`src/rtl/auth_code_setter.sv`:
```
// Enrollment controller for the combination-lock authenticator.
// It owns the secret code. A new code must be entered twice before it is
// committed, and the current code must be proven first when one exists.
// Repeated mismatches put the block into a timed lockout.
module auth_code_setter #(
    parameter int CODE_W      = 4,
    parameter int TIMEOUT_CYC = 16,
    parameter int MAX_FAIL    = 3,
    parameter int LOCK_CYC    = 8
) (
    input  logic              clk,
    input  logic              rst,
    input  logic              set_req,
    input  logic              cancel,
    input  logic              enter,
    input  logic [CODE_W-1:0] code_in,
    output logic [CODE_W-1:0] stored_code,
    output logic              code_valid,
    output logic              busy,
    output logic              locked,
    output logic              set_done,
    output logic              set_fail
);
    localparam int MAX_TL = (TIMEOUT_CYC > LOCK_CYC) ? TIMEOUT_CYC : LOCK_CYC;
    localparam int MAXV   = (MAX_TL > MAX_FAIL) ? MAX_TL : MAX_FAIL;
    localparam int CNT_W  = $clog2(MAXV + 1);

    localparam logic [CNT_W-1:0] TMO_LAST  = CNT_W'(TIMEOUT_CYC - 1);
    localparam logic [CNT_W-1:0] LOCK_LAST = CNT_W'(LOCK_CYC - 1);
    localparam logic [CNT_W-1:0] FAIL_MAX  = CNT_W'(MAX_FAIL);

    typedef enum logic [2:0] {
        IDLE, VERIFY_OLD, ENTER_NEW, CONFIRM_NEW, LOCKOUT
    } state_t;

    state_t            state, state_nxt;
    logic [CNT_W-1:0]  timer, fail_cnt, fail_nxt, fail_inc;
    logic [CODE_W-1:0] new_reg, new_nxt;
    logic              enter_q, ent, active;
    logic              commit, fail_p, mismatch;

    // A held button yields exactly one entry.
    assign ent      = enter & ~enter_q;
    assign active   = (state == VERIFY_OLD) || (state == ENTER_NEW) || (state == CONFIRM_NEW);
    assign fail_inc = (fail_cnt == '1) ? fail_cnt : fail_cnt + 1'b1;

    // Next state and the events of the current cycle.
    always_comb begin
        state_nxt = state;
        fail_nxt  = fail_cnt;
        new_nxt   = new_reg;
        commit    = 1'b0;
        fail_p    = 1'b0;
        mismatch  = 1'b0;
        case (state)
            IDLE: begin
                if (set_req) state_nxt = code_valid ? VERIFY_OLD : ENTER_NEW;
            end
            VERIFY_OLD, ENTER_NEW, CONFIRM_NEW: begin
                // cancel outranks both an entry and a timeout in the same cycle
                if (cancel) begin
                    state_nxt = IDLE;
                end else if (ent) begin
                    case (state)
                        VERIFY_OLD: begin
                            if (code_in == stored_code) state_nxt = ENTER_NEW;
                            else                        mismatch  = 1'b1;
                        end
                        ENTER_NEW: begin
                            new_nxt   = code_in;
                            state_nxt = CONFIRM_NEW;
                        end
                        default: begin
                            if (code_in == new_reg) begin
                                commit    = 1'b1;
                                fail_nxt  = '0;
                                state_nxt = IDLE;
                            end else begin
                                mismatch = 1'b1;
                            end
                        end
                    endcase
                end else if (timer >= TMO_LAST) begin
                    // a timeout aborts but does not count toward lockout
                    fail_p    = 1'b1;
                    state_nxt = IDLE;
                end
                if (mismatch) begin
                    fail_p = 1'b1;
                    if (fail_inc == FAIL_MAX) begin
                        state_nxt = LOCKOUT;
                        fail_nxt  = '0;
                    end else begin
                        state_nxt = IDLE;
                        fail_nxt  = fail_inc;
                    end
                end
            end
            LOCKOUT: begin
                if (timer >= LOCK_LAST) state_nxt = IDLE;
            end
            default: state_nxt = IDLE;
        endcase
    end

    // State, counters and entry edge detector.
    always_ff @(posedge clk or posedge rst) begin
        if (rst) begin
            state    <= IDLE;
            timer    <= '0;
            fail_cnt <= '0;
            new_reg  <= '0;
            enter_q  <= 1'b0;
        end else begin
            state    <= state_nxt;
            fail_cnt <= fail_nxt;
            new_reg  <= new_nxt;
            enter_q  <= enter;
            // During lockout, entries are ignored and do not stretch the lockout.
            if (state_nxt != state || state == IDLE || (ent && active)) timer <= '0;
            else if (timer != '1)                                         timer <= timer + 1'b1;
        end
    end

    // Registered outputs; pulses line up with the state they lead into.
    always_ff @(posedge clk or posedge rst) begin
        if (rst) begin
            stored_code <= '0;
            code_valid  <= 1'b0;
            busy        <= 1'b0;
            locked      <= 1'b0;
            set_done    <= 1'b0;
            set_fail    <= 1'b0;
        end else begin
            busy     <= (state_nxt != IDLE);
            locked   <= (state_nxt == LOCKOUT);
            set_done <= commit;
            set_fail <= fail_p;
            if (commit) begin
                stored_code <= new_reg;
                code_valid  <= 1'b1;
            end
        end
    end
endmodule

```
`config.mk`:
```
export PLATFORM = ihp-sg13g2
export DESIGN_NAME = auth_code_setter
export DESIGN_NICKNAME = d
export VERILOG_FILES = /design/src/rtl/auth_code_setter.sv
export SDC_FILE = /design/constraint.sdc
export NUM_CORES = 1
export LEC_CHECK = 0
export BUFFER_PORTS_ARGS = -buffer_cell sg13g2_buf_4
export CORE_MARGIN = 18
export CORE_UTILIZATION = 36
export CTS_BUF_LIST = sg13g2_buf_8
export CTS_CLUSTER_DIAMETER = 100
export DETAILED_ROUTE_END_ITERATION = 8
export PLACE_DENSITY = 0.52
export RECOVER_POWER = 100
export SETUP_SLACK_MARGIN = 0.5
export SYNTH_ARGS = -nofsm -noshare
export SYNTH_HDL_FRONTEND = slang
export SYNTH_SLANG_ARGS = --single-unit
```
`constraint.sdc`:
```
create_clock -name clk -period 1.68 [get_ports clk]
set_input_delay 0.084 -clock clk [delete_from_list [all_inputs] [get_ports clk]]
set_output_delay 0.084 -clock clk [all_outputs]
set_load 0.005 [all_outputs]
```
==> results of run 1 <==
==> layout make-up <==
class	instances	area (sq um)
fillers	384	3370
multi-input cells	103	1200
flip-flops and latches	25	1230
inverters	6	34.5
clock inverters	3	16.3
clock buffers	5	118
repair buffers	62	577
==> logic make-up after synthesis <==
logic type,Yosys count,synth area share
AO/OA/AOI/OAI,20,0.0848
XOR/XNOR,10,0.0585
buffers and inverters,10,0.0351
flip-flops,25,0.494
multiplexers,10,0.0739
AND/OR/NAND/NOR,63,0.254
==> worst max-delay path: stages, from the launching register on <==
cell      delay [ns]
dfrbpq_1        0.20
xor2_1          0.11
nor4_2          0.25
buf_1           0.13
nor4_1          0.06
nor4_1          0.26
a21oi_2         0.18
nor4_2          0.15
==> cell usage after synthesis <==
master,count,area share
and4_1,1,0.0059
nand3_1,4,0.015
nor4_2,3,0.026
or3_1,2,0.010
dfrbpq_1,25,0.49
a221oi_1,2,0.012
nand2b_1,6,0.022
nand4_1,2,0.0088
inv_1,6,0.013
buf_4,1,0.0059
nand2b_2,1,0.0059
or4_1,1,0.0059
xnor2_1,5,0.029
nor4_1,6,0.026
nor3_1,9,0.033
or2_1,3,0.011
o21ai_1,6,0.022
mux2_1,9,0.066
nor2b_1,1,0.0037
a21oi_1,6,0.022
nand2_1,7,0.020
or2_2,1,0.0044
buf_1,1,0.0029
nor2_1,10,0.029
mux2_2,1,0.0080
and2_1,3,0.011
a21oi_2,1,0.0059
and3_1,2,0.010
buf_2,1,0.0037
xor2_1,5,0.029
a22oi_1,3,0.013
a21o_1,2,0.010
and3_2,1,0.0051
buf_8,1,0.0095
==> path summary, 6_finish.rpt <==
kind | start | end | slack (ns) | cells past startpoint
max reg2reg | stored_code[1] | timer[1] | 0.21 | 7
min | code_in[3] | new_reg[3] | 0.14 | 2
min in group asynchronous | rst | new_reg[0] | 0.39 | 2
max | stored_code[1] | timer[1] | 0.21 | 7
min reg2reg | fail_cnt[1] | fail_cnt[1] | 0.31 | 2
max in group asynchronous | rst | busy | 0.79 | 4
==> what timing repair did <==
action,4_1_cts,5_1_grt
setup buffers,13,26
gates resized for setup,6,17
setup endpoints to repair,14,18
pin swaps,13,13
==> report_power, final <==
group          switching [mW]  total (mW)  internal (mW)
registers              0.0766        1.08           1.01
clock network           0.156       0.382          0.225
logic                   0.243       0.502          0.259
==> metal layers <==
layer	share of wire	up-vias	wire, microns	global-route usage
Metal2	0.56	562	2640	0.114
Metal3	0.42	18	2000	0.0706
Metal4	0.018	0	87	0
Metal1	-	643	-	-
Metal5	0	-	0	0
==> through the flow <==
step | hold WS (ns) | cell area [sq um]
2_1_floorplan | 0.116 | 2480
3_3_place_gp | 0.183 | 2720
3_5_place_dp | 0.184 | 2720
4_1_cts | 0.0257 | 2970
5_1_grt | 0.132 | 3180
6_report | 0.145 | 3180
==> results.toml, run 1 <==
[floorplanning]
core_sq_um = 6550
die_y_microns = 119
pin_count = 18
die_w_microns = 119
dieArea_sq_um = 14200
tap_cells = 0
rows = 21
initial_utilization = 0.378

[critical_path]
criticalPathCategory = "flip-flop to flip-flop"
required_ns = 1.69
worstPathMaxFanout = 4
setup.worst_path.start_class = "flip-flop"
endpoint_kind = "flip-flop"
crit_arrival_ns = 1.48

[route]
drt_iter0_markers = 105
route.vias.total = 1223
drc_errors = 0
drt_pass1_iterations = 4
wl_per_cell_microns = 23.2
ant_nets = 0
wirelength_microns = 4730
post_drt_via_cell_ratio = 6.00

[place]
dp.cells = 157
dp_slack_ns = 0.316
hpwl_microns = 3060
globalplace.congestion = 0.457
port_buffers = 17

[flow_run]
drv_cap = 0

[layout]
area_growth_pct = 28.2
largest_reg_flops = 5
stdcell_count = 204
finalNetCount = 212
largest-register = "fail_cnt"
insertedDiodeCount = 0
drive_above_1_share = 0.176
mostFrequentLayoutCells = "43 x buf_1, 20 x dfrbpq_1, 10 x buf_4"
layout_commonest_cell = "buf_1"
final_util = 0.485

[grt]
grtUsageTotal = 0.0447
grt_max_degree = 9
grt_pass1_wl_microns = 6910
grt_pass1_vias = 1182
antenna_found_initial = 0
grt-ovfl-total = 0

[timing]
setup_tns_ns = 0
finalCritPeriodShare = 0.876
fin_skew_ns = 0.00260
tightest_slew_ns = 0.407
final-setup-viol-count = 0
fanout_violations = 0
rsz0062_at_grt = "true"
fmax_ghz = 0.680
slew_headroom = 0.838
finalHoldViolCount = 0
slew_violations = 0
min_period_ns = 1.47
fin_ws_ns = 0.209

[clock_network]
cts_root_buf = "buf_8"
path_clk_slew_ns = 0.03
clkLatencyLatePin_ns = 0.15
cts_tree = "done"
clockBufferDepth = 2
cts_max_level = 2
cts_buffers = 5
cts_hold_repair.buffers = 0
cts.sink_count = 25

[pwr]
finalPower_mw = 1.97
power-per-cell-area_nw_per_um2 = 618
vdd_drop_max_mv = 3.85
p_leak_nw = 228

[run_status]
status = "complete, no violations"

[min_path]
hold_class = "input port to flip-flop"

[logic_synthesis]
synth_cells = 138
syn_area_sq_um = 2480
yosysWarnings = 1
syn_avg_cell_area_sq_um = 18.0
yosysSeqAreaShare = 0.494
synth.distinct_cells = 34
syn-num-nets = 147
ys_seq_elements = 25
Power figures use the tool's default switching activity.
==> inputs of run 2 (changes only) <==
HOLD_SLACK_MARGIN = 0.15   (was not set)
==> results.toml, run 2 (synthesized netlist as in run 1, its figures left out) <==
[floorplanning]
dieArea_sq_um = 14200
die_w_microns = 119
rows = 21
die_y_microns = 119
pin_count = 18
core_sq_um = 6550
initial_utilization = 0.378
tap_cells = 0

[layout]
largest_reg_flops = 5
finalNetCount = 216
regArea_sq_um = 1230
multiInputGateArea_sq_um = 1180
largest-register = "fail_cnt"
drive_above_1_share = 0.163
insertedDiodeCount = 0
nFillCells = 377
layout_commonest_cell = "buf_1"
mostFrequentLayoutCells = "42 x buf_1, 20 x dfrbpq_1, 10 x nor2_1"
area_growth_pct = 30.3

[min_path]
hold_start = "code_in[2]"
hold_end = "new_reg[2]"
hold_class = "input port to flip-flop"
min_path_cells = 2

[clock_network]
clockBufferDepth = 2
clkLatencyLatePin_ns = 0.15
cts_max_level = 2
cts_tree = "done"
cts_buffers = 5
cts_root_buf = "buf_8"
path_clk_slew_ns = 0.03
cts.sink_count = 25

[timing]
hold_ws_ns = 0.168
tightest_slew_ns = 0.393
final-setup-viol-count = 0
min_period_ns = 1.46
rsz0062_at_grt = "true"
setup_tns_ns = 0
finalHoldViolCount = 0
fin_skew_ns = 0.00271
fanout_violations = 0
finalCritPeriodShare = 0.870
slew_headroom = 0.843
slew_violations = 0
fmax_ghz = 0.684

[route]
wl_metal4_microns = 73
ant_nets = 0
drt_iter0_markers = 85
wl_per_cell_microns = 22.8
wl_metal2_microns = 2680
drt_pass1_iterations = 4
drc_errors = 0
post_drt_via_cell_ratio = 5.87
wirelength_microns = 4730
wl_metal3_microns = 1980
route.vias.total = 1220

[place]
hpwl_microns = 3060
port_buffers = 17
globalplace.congestion = 0.457

[grt]
grt_pass1_vias = 1194
grt_pass1_wl_microns = 7060
grtUsageTotal = 0.0458
grt-ovfl-total = 0
grt_max_degree = 9
antenna_found_initial = 0

[critical_path]
required_ns = 1.60
rr_endpoint = "busy"
crit_arrival_ns = 1.38
endpoint_kind = "primary output"
reg2reg_from = "enter_q"
setup.worst_path.start_class = "flip-flop"
criticalPathCategory = "flip-flop to primary output"
r2r_setup_slack_ns = 0.26
worstPathMaxFanout = 3
ff2ff_path_depth = 8

[pwr]
vdd_drop_max_mv = 3.51
p_leak_nw = 226
power-per-cell-area_nw_per_um2 = 606

[run_status]
status = "complete, no violations"

[flow_run]
drv_cap = 0
[run 2: cell count changes in the layout (fill, tap and decap cells not counted), sizes merged]
cell,change
dlygate4sd2,+1
buf,-1
dlygate4sd3,+4
[run 2: area by class of cell]
class                           count  area share
Sequential cell                    25       0.382
Clock inverter                      3     0.00505
Inverter                            6      0.0107
Timing Repair Buffer               66       0.199
Clock buffer                        5      0.0365
Multi-Input combinational cell    103       0.367
[run 2: worst max-delay path: stages (launching register included)]
cell and delay, ns:
dfrbpq_2 0.19, buf_1 0.07, buf_1 0.06, buf_1 0.06, buf_1 0.06, buf_1 0.07, buf_1 0.07, buf_1 0.07
buf_1 0.06, buf_1 0.07, buf_1 0.06, buf_1 0.06, buf_1 0.06, buf_1 0.06, dlygate4sd2_1 0.22
[run 2: what timing repair did]
item,CTS,global route
setup buffers,13,26
setup endpoints to repair,14,18
endpoints found under the hold margin,4,0
resized for setup,6,17
pin swaps,13,13
hold buffers,4,0
[run 2: power by group]
| group | switching, mW | internal, mW |
|---|---|---|
| sequential | 0.0758 | 1.01 |
| clock | 0.157 | 0.225 |
| combinational | 0.234 | 0.262 |
[run 2: worst max path at each step]
stage,start,end,slack [ns]
global route,stored_code[2],stored_code[2],0.13
CTS,stored_code[0],timer[0],0.37
floorplan,stored_code[2],timer[3],0.50
finish,stored_code[2],stored_code[2],0.22
global placement,stored_code[2],timer[2],0.32
detailed placement,stored_code[2],timer[1],0.32
[run 2: layer usage]
metal	part of all wire	GRT usage
Metal5	0	0
Metal4	0.015	0
Metal3	0.42	0.0709
Metal2	0.57	0.118
[run 2: per-stage QoR]
step | instances | power, mW | utilization | worst slack (ns) | cell area, sq um
global route | 208 | 2.06 | 0.493 | 0.126 | 3230
floorplan | 138 | 1.36 | - | 0.504 | 2480
detailed placement | 157 | 1.48 | 0.414 | 0.316 | 2720
finish | 208 | 1.96 | 0.493 | 0.218 | 3230
global placement | 157 | 1.48 | 0.414 | 0.323 | 2720
CTS | 182 | 1.90 | 0.463 | 0.369 | 3040
==> inputs of run 3 (changes only) <==
CORE_ASPECT_RATIO = 0.8   (was not set)
CTS_BUF_LIST = sg13g2_buf_16   (was sg13g2_buf_8)
==> results.toml, run 3 (synthesized netlist as in run 1, its figures left out) <==
[run_status]
status = "complete, no violations"

[floorplanning]
die_y_microns = 110
core_sq_um = 6620
dieArea_sq_um = 14200
die_w_microns = 129
initial_utilization = 0.375
rows = 19
tap_cells = 0
pin_count = 18

[layout]
drive_above_1_share = 0.183
stdcell_count = 197
area_growth_pct = 31.7
nFillCells = 378
fin_area_sq_um = 3270
largest_reg_flops = 5
layout_commonest_cell = "buf_1"
insertedDiodeCount = 0
mostFrequentLayoutCells = "28 x buf_1, 22 x dfrbpq_1, 9 x nor2_1, 9 x mux2_1, 9 x dlygate4sd2_1"
finalNetCount = 205
largest-register = "fail_cnt"
final_util = 0.494

[timing]
slew_violations = 0
finalHoldViolCount = 0
min_period_ns = 1.37
finalCritPeriodShare = 0.814
fanout_violations = 0
tightest_slew_ns = 0.358
fin_skew_ns = 0.000657
rsz0062_at_grt = "true"
final-setup-viol-count = 0
slew_headroom = 0.857
fmax_ghz = 0.732
setup_tns_ns = 0
hold_ws_ns = 0.164
fin_ws_ns = 0.313

[critical_path]
crit_family = "simple AND/OR/NAND/NOR gates"
required_ns = 1.68
path_cells = "xor2_1, nor4_2, buf_2, nor4_1, nor4_1, a21oi_1, buf_1, nor4_2"
cp_slowest_cell = "nor4_1"
setup.worst_path.start_class = "flip-flop"
criticalPathCategory = "flip-flop to flip-flop"
path_buf_inv = 2
endpoint_kind = "flip-flop"
slowest_delay_ns = 0.20
crit_arrival_ns = 1.36
worstPathMaxFanout = 5

[grt]
grt-ovfl-total = 0
grt_pass1_wl_microns = 7030
grt_max_degree = 9
antenna_found_initial = 0
grt_pass1_vias = 1195
grtUsageTotal = 0.0459

[min_path]
hold_class = "input port to flip-flop"

[place]
dp_slack_ns = 0.284
port_buffers = 17
globalplace.congestion = 0.475
hpwl_microns = 3180
post_dp_cell_area_sq_um = 2710
dp.cells = 156

[route]
drc_errors = 0
wl_per_cell_microns = 22.6
post_drt_via_cell_ratio = 5.92
drt_iter0_markers = 62
wirelength_microns = 4440
route.vias.total = 1167
drt_pass1_iterations = 4
ant_nets = 0

[clock_network]
clkLatencyLatePin_ns = 0.14
clockBufferDepth = 2
cts_buffers = 5
cts_root_buf = "buf_16"
cts.sink_count = 25
cts_max_level = 2
cts_tree = "done"
path_clk_slew_ns = 0.02

[pwr]
power-per-cell-area_nw_per_um2 = 668
vdd_drop_max_mv = 6.00
finalPower_mw = 2.18
p_leak_nw = 230

[flow_run]
drv_cap = 0
-- run 3: final timing paths --
kind | startpoint | to | slack (ns) | cells after the start
setup / recovery | stored_code[2] | timer[1] | 0.31 | 8
hold / removal | code_in[1] | new_reg[1] | 0.16 | 2
setup reg to reg | stored_code[2] | timer[1] | 0.31 | 8
hold reg to reg | fail_cnt[4] | fail_cnt[4] | 0.31 | 2
max in group asynchronous | rst | fail_cnt[1] | 0.79 | 4
min in group asynchronous | rst | new_reg[2] | 0.43 | 2
-- run 3: layout make-up --
cell class                      instances  area, sq um  share of cell area
Clock inverter                          3         16.3             0.00500
Sequential cell                        25         1230               0.376
Inverter                                6         34.5              0.0105
Multi-Input combinational cell        103         1200               0.366
Timing Repair Buffer                   55          562               0.172
Clock buffer                            5          227              0.0694
-- run 3: report_power, final --
part | switching (mW) | internal (mW) | total, mW
clock | 0.177 | 0.439 | 0.616
sequential | 0.0733 | 1.00 | 1.07
combinational | 0.240 | 0.254 | 0.494
-- run 3: timing repair --
action | CTS | global route
setup buffers | 12 | 18
pin swaps | 13 | 13
hold buffers | 3 | 0
endpoints found under the setup margin | 15 | 22
gates cloned | 0 | 0
resized for setup | 9 | 18
hold endpoints to repair | 3 | 0
-- run 3: worst register-to-register path, delay by kind of cell, from the launching register on --
family,cells,stage delay (ns)
XOR/XNOR,1,0.11
AND/OR/NAND/NOR,4,0.49
flip-flops,1,0.19
AO/OA/AOI/OAI,1,0.18
buffers and inverters,2,0.24
-- run 3: layer usage --
layer | vias to the layer above | GRT usage | routed length (microns)
Metal5 | - | 0 | 0
Metal4 | 0 | 0 | 89
Metal3 | 22 | 0.0784 | 1960
Metal2 | 516 | 0.108 | 2390
Metal1 | 629 | - | -
